File: config.mk
export PLATFORM = asap7
export DESIGN_NAME = sequential_divider
export DESIGN_NICKNAME = d
export VERILOG_FILES = /design/src/rtl/div_pkg.sv /design/src/rtl/div_step.sv /design/src/rtl/sequential_divider.sv
export SDC_FILE = /design/constraint.sdc
export NUM_CORES = 1
export LEC_CHECK = 0
export ABC_AREA = 1
export BUFFER_PORTS_ARGS = -buffer_cell BUFx2_ASAP7_75t_R
export CORE_AREA = 1.5 1.5 22.1 22.3
export CORNER = TC
export CTS_CLUSTER_SIZE = 16
export DETAILED_ROUTE_END_ITERATION = 6
export DIE_AREA = 0 0 23.6 23.8
export GPL_ROUTABILITY_DRIVEN = 0
export PLACE_DENSITY = 0.78
export SLEW_MARGIN = 0
export SYNTH_ARGS = -nofsm -noshare
export SYNTH_HDL_FRONTEND = slang
export SYNTH_SLANG_ARGS = --single-unit
File: constraint.sdc
# times in ps, capacitances in fF
create_clock -name clk -period 420 [get_ports clk]
set_input_delay 84 -clock clk [delete_from_list [all_inputs] [get_ports clk]]
set_output_delay 84 -clock clk [all_outputs]
set_load 2 [all_outputs]
File: src/rtl/div_pkg.sv
// Shared constants, state encoding and sign helper for the sequential divider.
package div_pkg;

  localparam int DIV_WIDTH = 32;
  localparam int ITER_CNT  = 32;
  localparam int CNT_W     = 5;

  typedef enum logic [2:0] {
    S_IDLE,
    S_PREP,
    S_RUN,
    S_FIX,
    S_DONE
  } state_t;

  function automatic logic [DIV_WIDTH-1:0] abs_val(input logic [DIV_WIDTH-1:0] v,
                                                   input logic en);
    return (en && v[DIV_WIDTH-1]) ? -v : v;
  endfunction

endpackage

File: src/rtl/div_step.sv
// One restoring-division iteration: 33-bit trial subtract of the divisor from
// the shifted partial remainder, keeping the difference or restoring.
module div_step #(
  parameter int WIDTH = 32
) (
  input  logic [WIDTH:0]   i_part,
  input  logic [WIDTH-1:0] i_div,
  output logic [WIDTH-1:0] o_rem,
  output logic             o_qbit
);

  logic [WIDTH:0] w_diff;

  // i_part < 2*divisor always holds, so bit WIDTH of the wrapped difference is the borrow.
  assign w_diff = i_part - {1'b0, i_div};
  assign o_qbit = ~w_diff[WIDTH];
  assign o_rem  = o_qbit ? w_diff[WIDTH-1:0] : i_part[WIDTH-1:0];

endmodule

File: src/rtl/sequential_divider.sv
// Multi-cycle signed/unsigned restoring divider, one quotient bit per cycle.
//   state  | meaning
//   IDLE   | waiting for start; operands latched on start
//   PREP   | divide-by-zero short cut, or operands converted to magnitudes
//   RUN    | 32 shift/subtract iterations, counter 31 down to 0
//   FIX    | sign correction, results written to output registers
//   DONE   | done pulse, results valid
module sequential_divider #(
  parameter int WIDTH = 32
) (
  input  logic             clk,
  input  logic             rst_n,
  input  logic             start,
  input  logic             signedOp,
  input  logic [WIDTH-1:0] dividend,
  input  logic [WIDTH-1:0] divisor,
  output logic             busy,
  output logic             done,
  output logic [WIDTH-1:0] quotient,
  output logic [WIDTH-1:0] remainder,
  output logic             divByZero
);
  import div_pkg::*;

  state_t           r_state;
  state_t           w_next;
  logic [CNT_W-1:0] r_cnt;
  logic [WIDTH-1:0] r_quo;
  logic [WIDTH-1:0] r_rem;
  logic [WIDTH-1:0] r_div;
  logic             r_sgn;
  logic             r_neg_q;
  logic             r_neg_r;
  logic [WIDTH-1:0] r_quotient;
  logic [WIDTH-1:0] r_remainder;
  logic             r_dbz;
  logic [WIDTH-1:0] w_step_rem;
  logic             w_qbit;

  always_ff @(posedge clk or negedge rst_n) begin
    if (!rst_n) r_state <= S_IDLE;
    else        r_state <= w_next;
  end

  always_comb begin
    w_next = r_state;
    case (r_state)
      S_IDLE:  if (start) w_next = S_PREP;
      S_PREP:  w_next = (r_div == '0) ? S_DONE : S_RUN;
      S_RUN:   if (r_cnt == '0) w_next = S_FIX;
      S_FIX:   w_next = S_DONE;
      S_DONE:  w_next = S_IDLE;
      default: w_next = S_IDLE;
    endcase
  end

  // r_quo starts as the dividend and is shifted out MSB-first while quotient bits shift in.
  div_step #(.WIDTH(WIDTH)) u_step (
    .i_part (({r_rem, r_quo[WIDTH-1]})),
    .i_div  (r_div),
    .o_rem  (w_step_rem),
    .o_qbit (w_qbit)
  );

  always_ff @(posedge clk or negedge rst_n) begin
    if (!rst_n) begin
      r_cnt       <= '0;
      r_quo       <= '0;
      r_rem       <= '0;
      r_div       <= '0;
      r_sgn       <= 1'b0;
      r_neg_q     <= 1'b0;
      r_neg_r     <= 1'b0;
      r_quotient  <= '0;
      r_remainder <= '0;
      r_dbz       <= 1'b0;
    end else begin
      case (r_state)
        S_IDLE: begin
          if (start) begin
            r_quo <= dividend;
            r_div <= divisor;
            r_sgn <= signedOp;
          end
        end
        S_PREP: begin
          if (r_div == '0) begin
            r_quotient  <= '1;
            r_remainder <= r_quo;
            r_dbz       <= 1'b1;
          end else begin
            r_quo   <= abs_val(r_quo, r_sgn);
            r_div   <= abs_val(r_div, r_sgn);
            r_neg_q <= r_sgn & (r_quo[WIDTH-1] ^ r_div[WIDTH-1]);
            r_neg_r <= r_sgn & r_quo[WIDTH-1];
            r_rem   <= '0;
            r_cnt   <= CNT_W'(ITER_CNT - 1);
          end
        end
        S_RUN: begin
          r_rem <= w_step_rem;
          r_quo <= {r_quo[WIDTH-2:0], w_qbit};
          if (r_cnt != '0) r_cnt <= r_cnt - CNT_W'(1);
        end
        S_FIX: begin
          r_quotient  <= r_neg_q ? -r_quo : r_quo;
          r_remainder <= r_neg_r ? -r_rem : r_rem;
          r_dbz       <= 1'b0;
        end
        default: ;
      endcase
    end
  end

  assign busy      = (r_state != S_IDLE);
  assign done      = (r_state == S_DONE);
  assign quotient  = r_quotient;
  assign remainder = r_remainder;
  assign divByZero = r_dbz;

endmodule

Word level (Yosys, flattened, before mapping)
Index checks and enable logic that the tools add are counted.
{"block": "op_classes", "reduce_logical": 19, "n_mux": 26, "n_bitwise": 5, "eq_ne": 11, "addsub": 5}
{"op": "32-bit 2-to-1 mux", "n": 12}
{"op": "32-bit case mux with 2 select lines", "n": 4}
{"op": "32-bit negation", "n": 3}
{"op": "32-bit case mux with 3 select lines", "n": 1}
{"op": "33-bit by 32-bit subtractor with 33-bit output", "n": 1}
{"op": "32-bit logical NOT", "n": 1}
{"op": "2-bit != test, second input constant", "n": 7}
{"op": "3-bit case mux with 4 select lines", "n": 1}
{"op": "5-bit 2-to-1 mux", "n": 2}
{"op": "5-bit case mux with 2 select lines", "n": 1}
{"op": "2-bit AND reduction", "n": 5}
{"op": "3-bit 2-to-1 mux", "n": 3}
{"op": "4-bit AND reduction", "n": 2}
{"op": "3-bit by 2-bit == test with 1-bit output, second input constant", "n": 2}
{"op": "2-bit nonzero test", "n": 3}
{"op": "3-bit nonzero test", "n": 2}
{"op": "5-bit logical NOT", "n": 1}
{"op": "5-bit nonzero test", "n": 1}
{"op": "5-bit by 1-bit subtractor with 5-bit output, second input constant", "n": 1}
{"op": "3-bit by 1-bit == test with 1-bit output, second input constant", "n": 1}
{"op": "3-bit == test, second input constant", "n": 1}
{"op": "3-bit logical NOT", "n": 1}
{"op": "3-bit AND reduction", "n": 1}
{"op": "1-bit AND", "n": 2}
{"op": "5 further kinds", "n": 7}
{"block": "totals", "output_inout_bits": 67, "elab_cells": 77, "register_bits": 172}

Longest topological paths before layout
Gate-level depths: netlist (run 1).
{"block": "depth", "ltp_word": 4, "mapped_depth": 15}

Cells and area by module
Synthesis (run 1) repeated with hierarchy kept, for this count alone.
{"block": "hier_totals", "hier_cells": 2050, "area_unflattened_um2": 247.029}
{"mod": "sequential_divider", "n_inst": 1, "area_each_um2": 189.409, "seq_area_each_um2": 65.202, "cells_per_inst": 1480}
{"mod": "div_step", "n_inst": 1, "area_each_um2": 57.620, "seq_area_each_um2": 0.000, "cells_per_inst": 570}

Worst setup path after synthesis (run 1)
Ideal clock, no wire load.
{"block": "synth_path", "kind": "reg-to-reg", "startpoint": "reg r_div[0]", "endpoint": "reg r_quo[0]", "arrival_time_ps": 404.5, "path_stages_with_launch": 15, "synth_period_minus_slack_ps": 429.2, "setup_slack_ps": -9.2, "path_cell_list": "DFFASRHQNx1 INVx1 NAND2x1 FAx1 INVx1 NAND3x1 AOI21x1 NAND2x1 AOI21x1 OAI21x1 NAND3x2 NAND2x2 BUFx6f AOI21x1 AOI21x1"}
{"block": "synth_via", "elab_chain_len": 3, "word_cells_on_any_way": 6}
{"element": "from (decl)", "line_no": "sequential_divider.sv:30", "text": "logic [WIDTH-1:0] r_div;"}
{"element": "from (signal assigned)", "line_no": "sequential_divider.sv:82", "text": "r_div <= divisor;"}
{"element": "from (signal assigned)", "line_no": "sequential_divider.sv:93", "text": "r_div <= abs_val(r_div, r_sgn);"}
{"element": "33-bit by 32-bit subtractor with 33-bit output or 32-bit logical NOT (tied branches)", "line_no": "div_step.sv:15, sequential_divider.sv:87"}
{"element": "1-bit NOT or 2-bit != test (tied branches)"}
{"element": "32-bit case mux with 3 select lines or 4-bit AND reduction (tied branches)"}
{"element": "to (signal assigned)", "line_no": "sequential_divider.sv:81", "text": "r_quo <= dividend;"}
{"element": "to (signal assigned)", "line_no": "sequential_divider.sv:92", "text": "r_quo <= abs_val(r_quo, r_sgn);"}
{"element": "to (signal assigned)", "line_no": "sequential_divider.sv:102", "text": "r_quo <= {r_quo[WIDTH-2:0], w_qbit};"}
{"element": "to (decl)", "line_no": "sequential_divider.sv:28", "text": "logic [WIDTH-1:0] r_quo;"}
Parallel ways exist; a longest one is shown, timed or not.
A chain may end at the register's enable or synchronous reset.

Worst setup path in the final report (run 1)
{"block": "layout_path", "startpoint": "reg r_div[3]", "endpoint": "reg r_div[9]"}
{"block": "layout_via", "elab_chain_len": 4, "word_cells_on_any_way": 7}
{"element": "32-bit negation", "line_no": "div_pkg.sv:18", "text": "return (en && v[DIV_WIDTH-1]) ? -v : v;"}
{"element": "32-bit 2-to-1 mux", "line_no": "div_pkg.sv:18"}
{"element": "32-bit 2-to-1 mux", "line_no": "sequential_divider.sv:87", "text": "if (r_div == '0) begin"}
{"element": "32-bit case mux with 2 select lines", "line_no": "sequential_divider.sv:78", "text": "case (r_state)"}
Parallel ways exist; a longest one is shown, timed or not. The select of a mux whose other input is x is not followed.

==> impl_metrics.yaml, run 1 <==
synthesis:
  ys_seq_area_frac: 0.2797
  yosysMostFrequentCell: "INVx1"
  synth_common_cells: "INVx1, NAND2x1, OAI21x1, DFFASRHQNx1, AOI21x1"
  synth-main-ff-cell: "DFFASRHQNx1"
  synth_area_um2: 233.1
  synth_top_area_cell: "DFFASRHQNx1"
  async_flop_share: 1.000
  synth.top_cells.by_area: "DFFASRHQNx1, OAI21x1, NAND2x1, AOI21x1, NAND3x1"
  syn_inst: 1858
  yosysWarnings: 1
  avgSynthCellArea_um2: 0.1255
  synth.top_cell.area_share: 0.2797
  ys_ff_latch: 172
  ys_types: 43
clock_network:
  insertion_delay_ps: 93
  cts_tree: "built"
  clock-sinks: 172
  htreeDepth: 4
  worst_setup_hold_path_clk_slew_ps: 19
  cts_buffer_depth: 2
  root_buffer: "BUFx4"
  cts_made_buffers: 17
floorplan:
  fp.dieH_um: 23.80
  die_area_um2: 561.7
  rows: 76
  fp.dieW_um: 23.60
  core_um2: 422.2
  io_pins: 135
  start_util: 0.5521
timing:
  rsz0062_at_grt: "true"
  min_period_ps: 417.3
  hold-worst-slack_ps: 5.758
  drv_slew: 0
  finalCritPeriodShare: 0.9935
  setup-tns-final_ps: 0
  slew_headroom: 0.1026
  skew_ps: 8.301
  fmax_ghz: 2.397
  setup_viol_count_final: 0
  final-hold-violation-count: 0
  tightest_slew_ps: 287.2
detailed_routing:
  wire_per_inst_um: 2.455
  drt-vias-per-instance: 7.646
  wl_mm: 5.793
  drt_iter0_drc: 366
  ant_nets: 0
  drc: 0
  dr.pass1.iters: 5
  dr_total_vias: 18050
flow_run:
  cap_violations: 0
layout:
  synthToLayoutAreaGrowth_pct: 14.28
  layout-drive-gt1-share: 0.2708
  antennaDiodeCount: 0
  fin_nets: 2265
placed_design:
  hpwl_mm: 4.528
  portBuffers: 134
run_status:
  run_status: "complete, no violations"
global_routing:
  track_usage: 0.1218
  gr-total-overflow: 0
  grt_pass1_vias: 15880
  grt_pass1_wl_mm: 8.745
  grt_max_degree: 86
critical_path:
  crit_buf_inv: 2
  critPathLaunchType: "flip-flop"
  crit_slowest_cell: "DFFASRHQNx1"
  worstPathMaxFanout: 15
  cp_cell_sequence: "NAND2x1, NOR2x2, NAND2x2, NOR2x1, NAND3x1, NOR3x1, NAND3x1, NOR2x1, AOI21x1, BUFx6f, BUFx24, NAND3x1, NAND2x1"
  critPathRequiredTime_ps: 488
  end_kind: "flip-flop"
  crit_family: "simple AND/OR/NAND/NOR gates"
  crit_path_frequent_cell: "NAND3x1"
  critPathArrivalTime_ps: 486
  critical_path.max_stage_delay_ps: 71
  crit_type: "flip-flop to flip-flop"
power:
  intPower_w: 0.002613
  clock_power_share: 0.079
  power.static_leakage_nw: 197.1
  ir_worst_vdd_mv: 10.59
  swShare: 0.5080
  comb_power_share: 0.731
  power_density_mw_per_mm2: 19940
  power_frac_seq: 0.190
  switching_power_w: 0.002698
worst_hold_path:
  hold_path.class: "primary input to async pin"
==> power groups by stage <==
stage          clock network [W]  registers, W  logic, W
6_report                0.000419       0.00101   0.00388
5_1_grt                 0.000435       0.00102   0.00403
4_1_cts                 0.000421       0.00101   0.00375
3_5_place_dp                   0       0.00103   0.00371
3_3_place_gp                   0       0.00102   0.00367
2_1_floorplan                  0      0.000992   0.00321
==> cell families (layout without fill, tap and decap cells) <==
kind of cell / count (synthesis) / count (layout) / share of synthesized area
fa+ha+maj: 2 / 2 / 0.001439
xor+xnor: 119 / 119 / 0.08244
buf+inv: 350 / 529 / 0.08801
other cells: 1 / 172 / 0.0001877
simple gates: 635 / 635 / 0.2761
compound gates: 579 / 579 / 0.2721
flops: 172 / 172 / 0.2797
==> worst register-to-register path, stage delays in order (launching register included) <==
cell,delay [ps]
DFFASRHQNx1,71
NAND2x1,30
NOR2x2,25
NAND2x2,22
NOR2x1,17
NAND3x1,22
NOR3x1,26
NAND3x1,30
NOR2x1,19
AOI21x1,25
BUFx6f,25
BUFx24,24
NAND3x1,41
NAND2x1,20
==> flip-flops by register name (all words and copies together), names as in the netlist, 3 cells and up <==
name       flops
quotient      32
r_cnt          5
r_state        3
r_div         32
r_quo         32
r_rem         32
remainder     32
==> per-stage QoR <==
step | cells | area (um2) | setup WS [ps] | total power (W) | utilization
after floorplan | 2029 | 240.6 | -0.2627 | 0.004205 | -
after global placement | 2298 | 254.7 | -6.272 | 0.004693 | 0.6032
after detailed placement | 2298 | 254.7 | -14.71 | 0.004735 | 0.6032
after CTS | 2338 | 261.6 | -0.6010 | 0.005177 | 0.6195
after global routing | 2360 | 266.4 | -10.54 | 0.005491 | 0.6310
final | 2360 | 266.4 | 2.750 | 0.005312 | 0.6310
==> cell type report <==
class	count	area [um2]
inverter	236	10.51
sequential	172	65.20
clock buffer	22	4.170
tap	152	4.432
timing repair buffer	262	24.57
multi-input combinational	1335	148.4
clock inverter	9	1.575
fill	2136	155.8
tie	172	7.523
==> placed cells by master, fill, tap and decap left out, types with 18 or more instances in the layout <==
master / count
AO21x1: 124
DFFASRHQNx1: 172
TIEHIx1: 172
XNOR2x2: 37
NOR2x1: 139
AND2x2: 73
NAND2x1: 227
INVx1: 225
BUFx10: 18
AND3x1: 29
BUFx3: 92
AO32x1: 18
BUFx2: 134
AOI21x1: 153
NAND3x1: 84
BUFx6f: 24
XOR2x2: 73
OR3x1: 29
OA21x2: 77
OAI21x1: 179
==> per-layer routing <==
metal | global-route usage | part of all wire | up-vias | wire length (um)
M7 | 0 | 0 | - | 0
M6 | 0 | 0 | 0 | 0
M5 | 0.02404 | 0.025 | 0 | 144
M1 | - | - | 6555 | -
M3 | 0.2439 | 0.49 | 1449 | 2811
M4 | 0.03187 | 0.14 | 121 | 809
M2 | 0.2940 | 0.35 | 9920 | 2027
==> final timing paths <==
| path | cells past startpoint | from | slack, ps | endpoint |
|---|---|---|---|---|
| worst max-delay path | 13 | r_div[3]$_DFFE_PN0P_ | 3 | r_div[9]$_DFFE_PN0P_ |
| worst min-delay path | 1 | rst_n | 6 | remainder[7]$_DFFE_PN0P_ |
| worst max register to register | 13 | r_div[3]$_DFFE_PN0P_ | 3 | r_div[9]$_DFFE_PN0P_ |
| worst min register to register | 1 | quotient[29]$_DFFE_PN0P_ | 57 | quotient[29]$_DFFE_PN0P_ |
| max in group asynchronous | 2 | rst_n | 283 | quotient[17]$_DFFE_PN0P_ |
| min in group clk | 2 | signedOp | 18 | r_sgn$_DFFE_PN0P_ |
==> timing repair <==
action | CTS | global route
gates cloned | 1 | 3
gates resized for setup | 3 | 32
setup buffers | 8 | 19
hold endpoints to repair | 0 | 0
hold buffers | 0 | 0
pin swaps | 0 | 35
setup endpoints to repair | 62 | 157
Power figures use the tool's default switching activity.
==> run 2, diff against run 1 <==
--- a/config.mk
+++ b/config.mk
@@ -14,6 +14,7 @@
 export DIE_AREA = 0 0 23.6 23.8
 export GPL_ROUTABILITY_DRIVEN = 0
 export PLACE_DENSITY = 0.78
+export REMOVE_ABC_BUFFERS = 1
 export SLEW_MARGIN = 0
 export SYNTH_ARGS = -nofsm -noshare
 export SYNTH_HDL_FRONTEND = slang
==> constraint.sdc (replaced) <==
# times in ps, capacitances in fF
create_clock -name clk -period 420 [get_ports clk]
set_input_delay 84 -clock clk [delete_from_list [all_inputs] [get_ports clk]]
set_output_delay 84 -clock clk [all_outputs]
set_load 0.5 [all_outputs]
==> run 2 against run 1 <==
Compared with the run above:
- via count fell by 2.1%
- total power decreased by 2.0%
- sequential share of layout area is 0.17 points higher
- utilization decreased by 0.45 points
- count of clock-buffer cells in the layout did not move
- clock power is 1% higher
- routed wire length decreased by 6.4%
- clock skew down 1.4 ps
- worst setup slack improved by 10 ps
- global-route usage fell by 0.60 points
- largest power group unchanged
==> impl_metrics.yaml, run 2 (synthesis gave the netlist of run 1 again) <==
power:
  power.static_leakage_nw: 194.1
  power_density_mw_per_mm2: 19680
  ir_worst_vdd_mv: 7.225
placed_design:
  hpwl_mm: 4.293
  post-place-ws_ps: -0.6337
  portBuffers: 134
  placed_cell_area_um2: 256.5
timing:
  tightest_slew_ps: 223.2
  min_period_ps: 406.8
  rsz0062_at_grt: "true"
  fmax_ghz: 2.458
  drv_slew: 0
  worst_slack_ps: 13.19
  finalCritPeriodShare: 0.9686
  skew_ps: 6.856
  final-hold-violation-count: 0
  slew_headroom: 0.3026
  setup_viol_count_final: 0
  hold-worst-slack_ps: 12.24
critical_path:
  worstPathMaxFanout: 19
  critPathLaunchType: "flip-flop"
  critPathRequiredTime_ps: 489
  critPathArrivalTime_ps: 476
  worst_r2r_path_depth: 14
  r2r_start: "r_div[0]$_DFFE_PN0P_"
  crit_type: "flip-flop to flip-flop"
  end_kind: "flip-flop"
  r2r_slack_ps: 13
  r2r_end: "r_quo[5]$_DFFE_PN0P_"
layout:
  layout-drive-gt1-share: 0.2725
  synthToLayoutAreaGrowth_pct: 13.47
  final_area_um2: 264.5
  fin_nets: 2280
  final_cell_mix: "INVx1, NAND2x1, OAI21x1"
  antennaDiodeCount: 0
floorplan:
  fp.dieW_um: 23.60
  fp.dieH_um: 23.80
  start_util: 0.5521
  die_area_um2: 561.7
  core_um2: 422.2
  io_pins: 135
  rows: 76
clock_network:
  cts_tree: "built"
  worst_setup_hold_path_clk_slew_ps: 19
  cts_buffer_depth: 2
  htreeDepth: 4
  cts_made_buffers: 17
  clock-sinks: 172
  root_buffer: "BUFx4"
  cts_hold_buffers: 0
  insertion_delay_ps: 91
global_routing:
  grt_pass1_wl_mm: 8.453
  grt_util_m2: 0.2785
  track_usage: 0.1158
  gr-usage-m4: 0.02312
  grt-busiest-layer: "M2"
  gr-total-overflow: 0
  grt_max_degree: 72
  grt_pass1_vias: 15930
  use_m3: 0.2367
detailed_routing:
  ant_nets: 0
  drc: 0
  wire_per_inst_um: 2.282
  dr_total_vias: 17670
  drt-vias-per-instance: 7.436
  dr.pass1.iters: 4
  wl_mm: 5.423
  drt_iter0_drc: 396
worst_hold_path:
  hold_path.class: "primary input to async pin"
run_status:
  run_status: "complete, no violations"
flow_run:
  cap_violations: 0
## run 2: critical path, stage by stage, from the launching register on
cell         delay (ps)
DFFASRHQNx1          61
BUFx3                28
NAND2x2              16
NOR2x2               16
NAND2x2              17
NOR2x2               15
NAND3x1              20
NOR3x1               22
NAND3x1              35
NOR2x1               26
AOI21x1              30
BUFx6f               27
BUFx10               30
NAND3x1              16
NAND2x1              16
## run 2: final cells by class
type,instances,area [um2]
Clock buffer,22,4.257
Fill cell,2212,157.7
Timing Repair Buffer,277,24.25
Tie cell,172,7.523
Multi-Input combinational cell,1335,147.4
Sequential cell,172,65.20
Tap cell,152,4.432
Clock inverter,10,0.9477
Inverter,236,10.47
## run 2: how the worst max path moves through the flow
stage / start / end / slack, ps / depth (start not counted)
5_1_grt: r_div[0]$_DFFE_PN0P_ / r_rem[28]$_DFFE_PN0P_ / -3 / 14
3_5_place_dp: r_div[1]$_DFFE_PN0P_ / r_rem[1]$_DFFE_PN0P_ / -0.6 / 13
4_1_cts: r_div[1]$_DFFE_PN0P_ / r_rem[29]$_DFFE_PN0P_ / 1 / 12
3_3_place_gp: r_div[1]$_DFFE_PN0P_ / r_rem[3]$_DFFE_PN0P_ / 9 / 13
6_report: r_div[0]$_DFFE_PN0P_ / r_quo[5]$_DFFE_PN0P_ / 13 / 14
2_1_floorplan: r_state[0]$_DFFE_PN0P_ / r_div[22]$_DFFE_PN0P_ / -638 / 6
## run 2: what timing repair did
item,4_1_cts,5_1_grt
setup buffers,0,23
endpoints found under the setup margin,3,72
resized for setup,2,18
cloned,0,0
pin swaps,0,9
## run 2: per-stage QoR
step	setup TNS, ps	cells	power, W	utilization
floorplan	-82554	1915	0.004049	-
global placement	0	2321	0.004650	0.6075
detailed placement	-0.6387	2321	0.004697	0.6075
CTS	0	2353	0.005121	0.6200
global route	-11.32	2376	0.005394	0.6265
finish	0	2376	0.005205	0.6265
## run 2: power breakdown
| part | internal, W | switching, W | leakage [nW] |
|---|---|---|---|
| combinational | 0.00159 | 0.00219 | 157 |
| clock | 0.000221 | 0.000202 | 7.48 |
| sequential | 0.000795 | 0.000199 | 29.5 |
| total | 0.00261 | 0.00260 | 194 |
## run 2: per-layer routing
metal,routed length [um],part of all wire
M7,0,0
M6,0,0
M3,2700,0.50
M2,1938,0.36
M5,142,0.026
M4,641,0.12
==> run 3, diff against run 2 <==
--- a/config.mk
+++ b/config.mk
@@ -9,12 +9,13 @@
 export BUFFER_PORTS_ARGS = -buffer_cell BUFx2_ASAP7_75t_R
 export CORE_AREA = 1.5 1.5 22.1 22.3
 export CORNER = TC
-export CTS_CLUSTER_SIZE = 16
+export CTS_CLUSTER_SIZE = 30
 export DETAILED_ROUTE_END_ITERATION = 6
 export DIE_AREA = 0 0 23.6 23.8
 export GPL_ROUTABILITY_DRIVEN = 0
-export PLACE_DENSITY = 0.78
+export PLACE_DENSITY_LB_ADDON = 0.2
 export REMOVE_ABC_BUFFERS = 1
+export SKIP_CTS_REPAIR_TIMING = 1
 export SLEW_MARGIN = 0
 export SYNTH_ARGS = -nofsm -noshare
 export SYNTH_HDL_FRONTEND = slang
==> run 3 against run 2 <==
Compared with the run above:
- non-clock buffer count down 1
- first-iteration DRC count down 18%
- cell count about the same
- combinational power about the same
- global-route usage about the same
- routed wire length down 1.1%
- cell area up 0.14%
- largest power group unchanged
- flip-flop and latch count unchanged
- fmax down 0.41%
- sequential share of layout area about the same
- count of clock-buffer cells in the layout unchanged
- critical path type unchanged
==> impl_metrics.yaml, run 3 (synthesis gave the netlist of run 1 again) <==
clock_network:
  cts_buffer_depth: 2
  insertion_delay_ps: 89
  worst_setup_hold_path_clk_slew_ps: 18
  cts_tree: "built"
  clock-sinks: 172
  htreeDepth: 4
  cts_made_buffers: 17
  root_buffer: "BUFx4"
critical_path:
  end_kind: "flip-flop"
  critPathLaunchType: "flip-flop"
  worst_r2r_path_depth: 14
  r2r_slack_ps: 12
  critPathArrivalTime_ps: 489
  cp-startpoint: "r_div[0]$_DFFE_PN0P_"
  endpoint: "r_div[9]$_DFFE_PN0P_"
  r2r_end: "r_div[9]$_DFFE_PN0P_"
  crit_type: "flip-flop to flip-flop"
  r2r_start: "r_div[0]$_DFFE_PN0P_"
  critPathRequiredTime_ps: 500
  worstPathMaxFanout: 28
timing:
  finalCritPeriodShare: 0.9726
  setup-tns-final_ps: 0
  drv_slew: 0
  rsz0062_at_grt: "true"
  skew_ps: 5.939
  hold-worst-slack_ps: 8.234
  slew_headroom: 0.2141
  tightest_slew_ps: 251.5
  fmax_ghz: 2.448
  min_period_ps: 408.5
  setup_viol_count_final: 0
  final-hold-violation-count: 0
  worst_slack_ps: 11.50
layout:
  layout-drive-gt1-share: 0.2726
  antennaDiodeCount: 0
  synthToLayoutAreaGrowth_pct: 13.64
  fin_nets: 2279
  mostFrequentLayoutCell: "NAND2x1"
  final_area_um2: 264.9
  final_cell_mix: "NAND2x1, INVx1, OAI21x1"
power:
  p_total_w: 0.005182
  ir_worst_vdd_mv: 7.347
  power.static_leakage_nw: 194.5
  power_density_mw_per_mm2: 19560
detailed_routing:
  dr.pass1.iters: 6
  ant_nets: 0
  drt_iter0_drc: 325
  dr_total_vias: 17360
  wire_per_inst_um: 2.257
  drt-vias-per-instance: 7.311
  drc: 0
  wl_mm: 5.361
worst_hold_path:
  hold_path.class: "primary input to async pin"
global_routing:
  gr-total-overflow: 0
  track_usage: 0.1156
  grt_pass1_wl_mm: 8.408
  grt_pass1_vias: 15790
  grt_max_degree: 71
floorplan:
  die_area_um2: 561.7
  rows: 76
  fp.dieW_um: 23.60
  io_pins: 135
  fp.dieH_um: 23.80
  start_util: 0.5521
  core_um2: 422.2
placed_design:
  placed_cell_area_um2: 256.8
  hpwl_mm: 4.290
  post-place-ws_ps: 0.08157
  portBuffers: 134
flow_run:
  cap_violations: 0
run_status:
  run_status: "complete, no violations"
==> run 3: cell types whose count changed in the layout (fill, tap and decap cells not counted), moves of 2 or more <==
cell	change
BUFx4f	+2
INVx2	+3
BUFx3	-6
INVx1	-2
BUFx2	+2
INVx3	-2
==> run 3: where the power goes <==
group          internal (W)  switching (W)
registers          0.000795       0.000204
logic               0.00159        0.00218
clock network      0.000212       0.000201
total               0.00260        0.00258
==> run 3: worst min path at each step <==
stage                                   from                        to  slack [ps]  cells after the start
CTS                                    rst_n  quotient[27]$_DFFE_PN0P_           7                      1
detailed placement  quotient[24]$_DFFE_PN0P_  quotient[24]$_DFFE_PN0P_          59                      1
global placement    quotient[27]$_DFFE_PN0P_  quotient[27]$_DFFE_PN0P_          58                      1
floorplan           quotient[16]$_DFFE_PN0P_  quotient[16]$_DFFE_PN0P_          55                      1
finish                                 rst_n  quotient[27]$_DFFE_PN0P_           8                      2
global route                           rst_n  quotient[27]$_DFFE_PN0P_           5                      2
==> run 3: worst max-delay path, cell delays in order (launching register included) <==
cell and delay (ps):
DFFASRHQNx1 65, BUFx3 28, NAND2x2 15, NOR2x2 16
NAND2x2 17, NOR2x2 15, NAND3x1 19, NOR3x1 22
NAND3x1 35, NOR2x1 26, AOI21x1 29, INVx2 24
BUFx10 35, OAI21x1 22, NAND2x1 11
==> run 3: metrics by stage <==
stage,utilization,instances
2_1_floorplan,-,1915
3_3_place_gp,0.6082,2321
3_5_place_dp,0.6082,2321
4_1_cts,0.6207,2353
5_1_grt,0.6274,2375
6_report,0.6274,2375
==> run 3: cell type report <==
cell class	instances	area, um2
clock inverter	10	1.181
tap	152	4.432
inverter	236	10.48
timing repair buffer	276	24.55
fill	2373	157.3
sequential	172	65.20
multi-input combinational	1335	147.4
tie	172	7.523
clock buffer	22	4.097
==> run 3: routing by layer <==
metal | routed length [um] | part of all wire | up-vias | global-route usage
M2 | 1998 | 0.37 | 9614 | 0.2764
M6 | 0 | 0 | 0 | 0
M4 | 561 | 0.10 | 102 | 0.02469
M3 | 2662 | 0.50 | 1056 | 0.2359
M5 | 139 | 0.026 | 0 | 0.02575
M7 | 0 | 0 | - | 0
M1 | - | - | 6591 | -
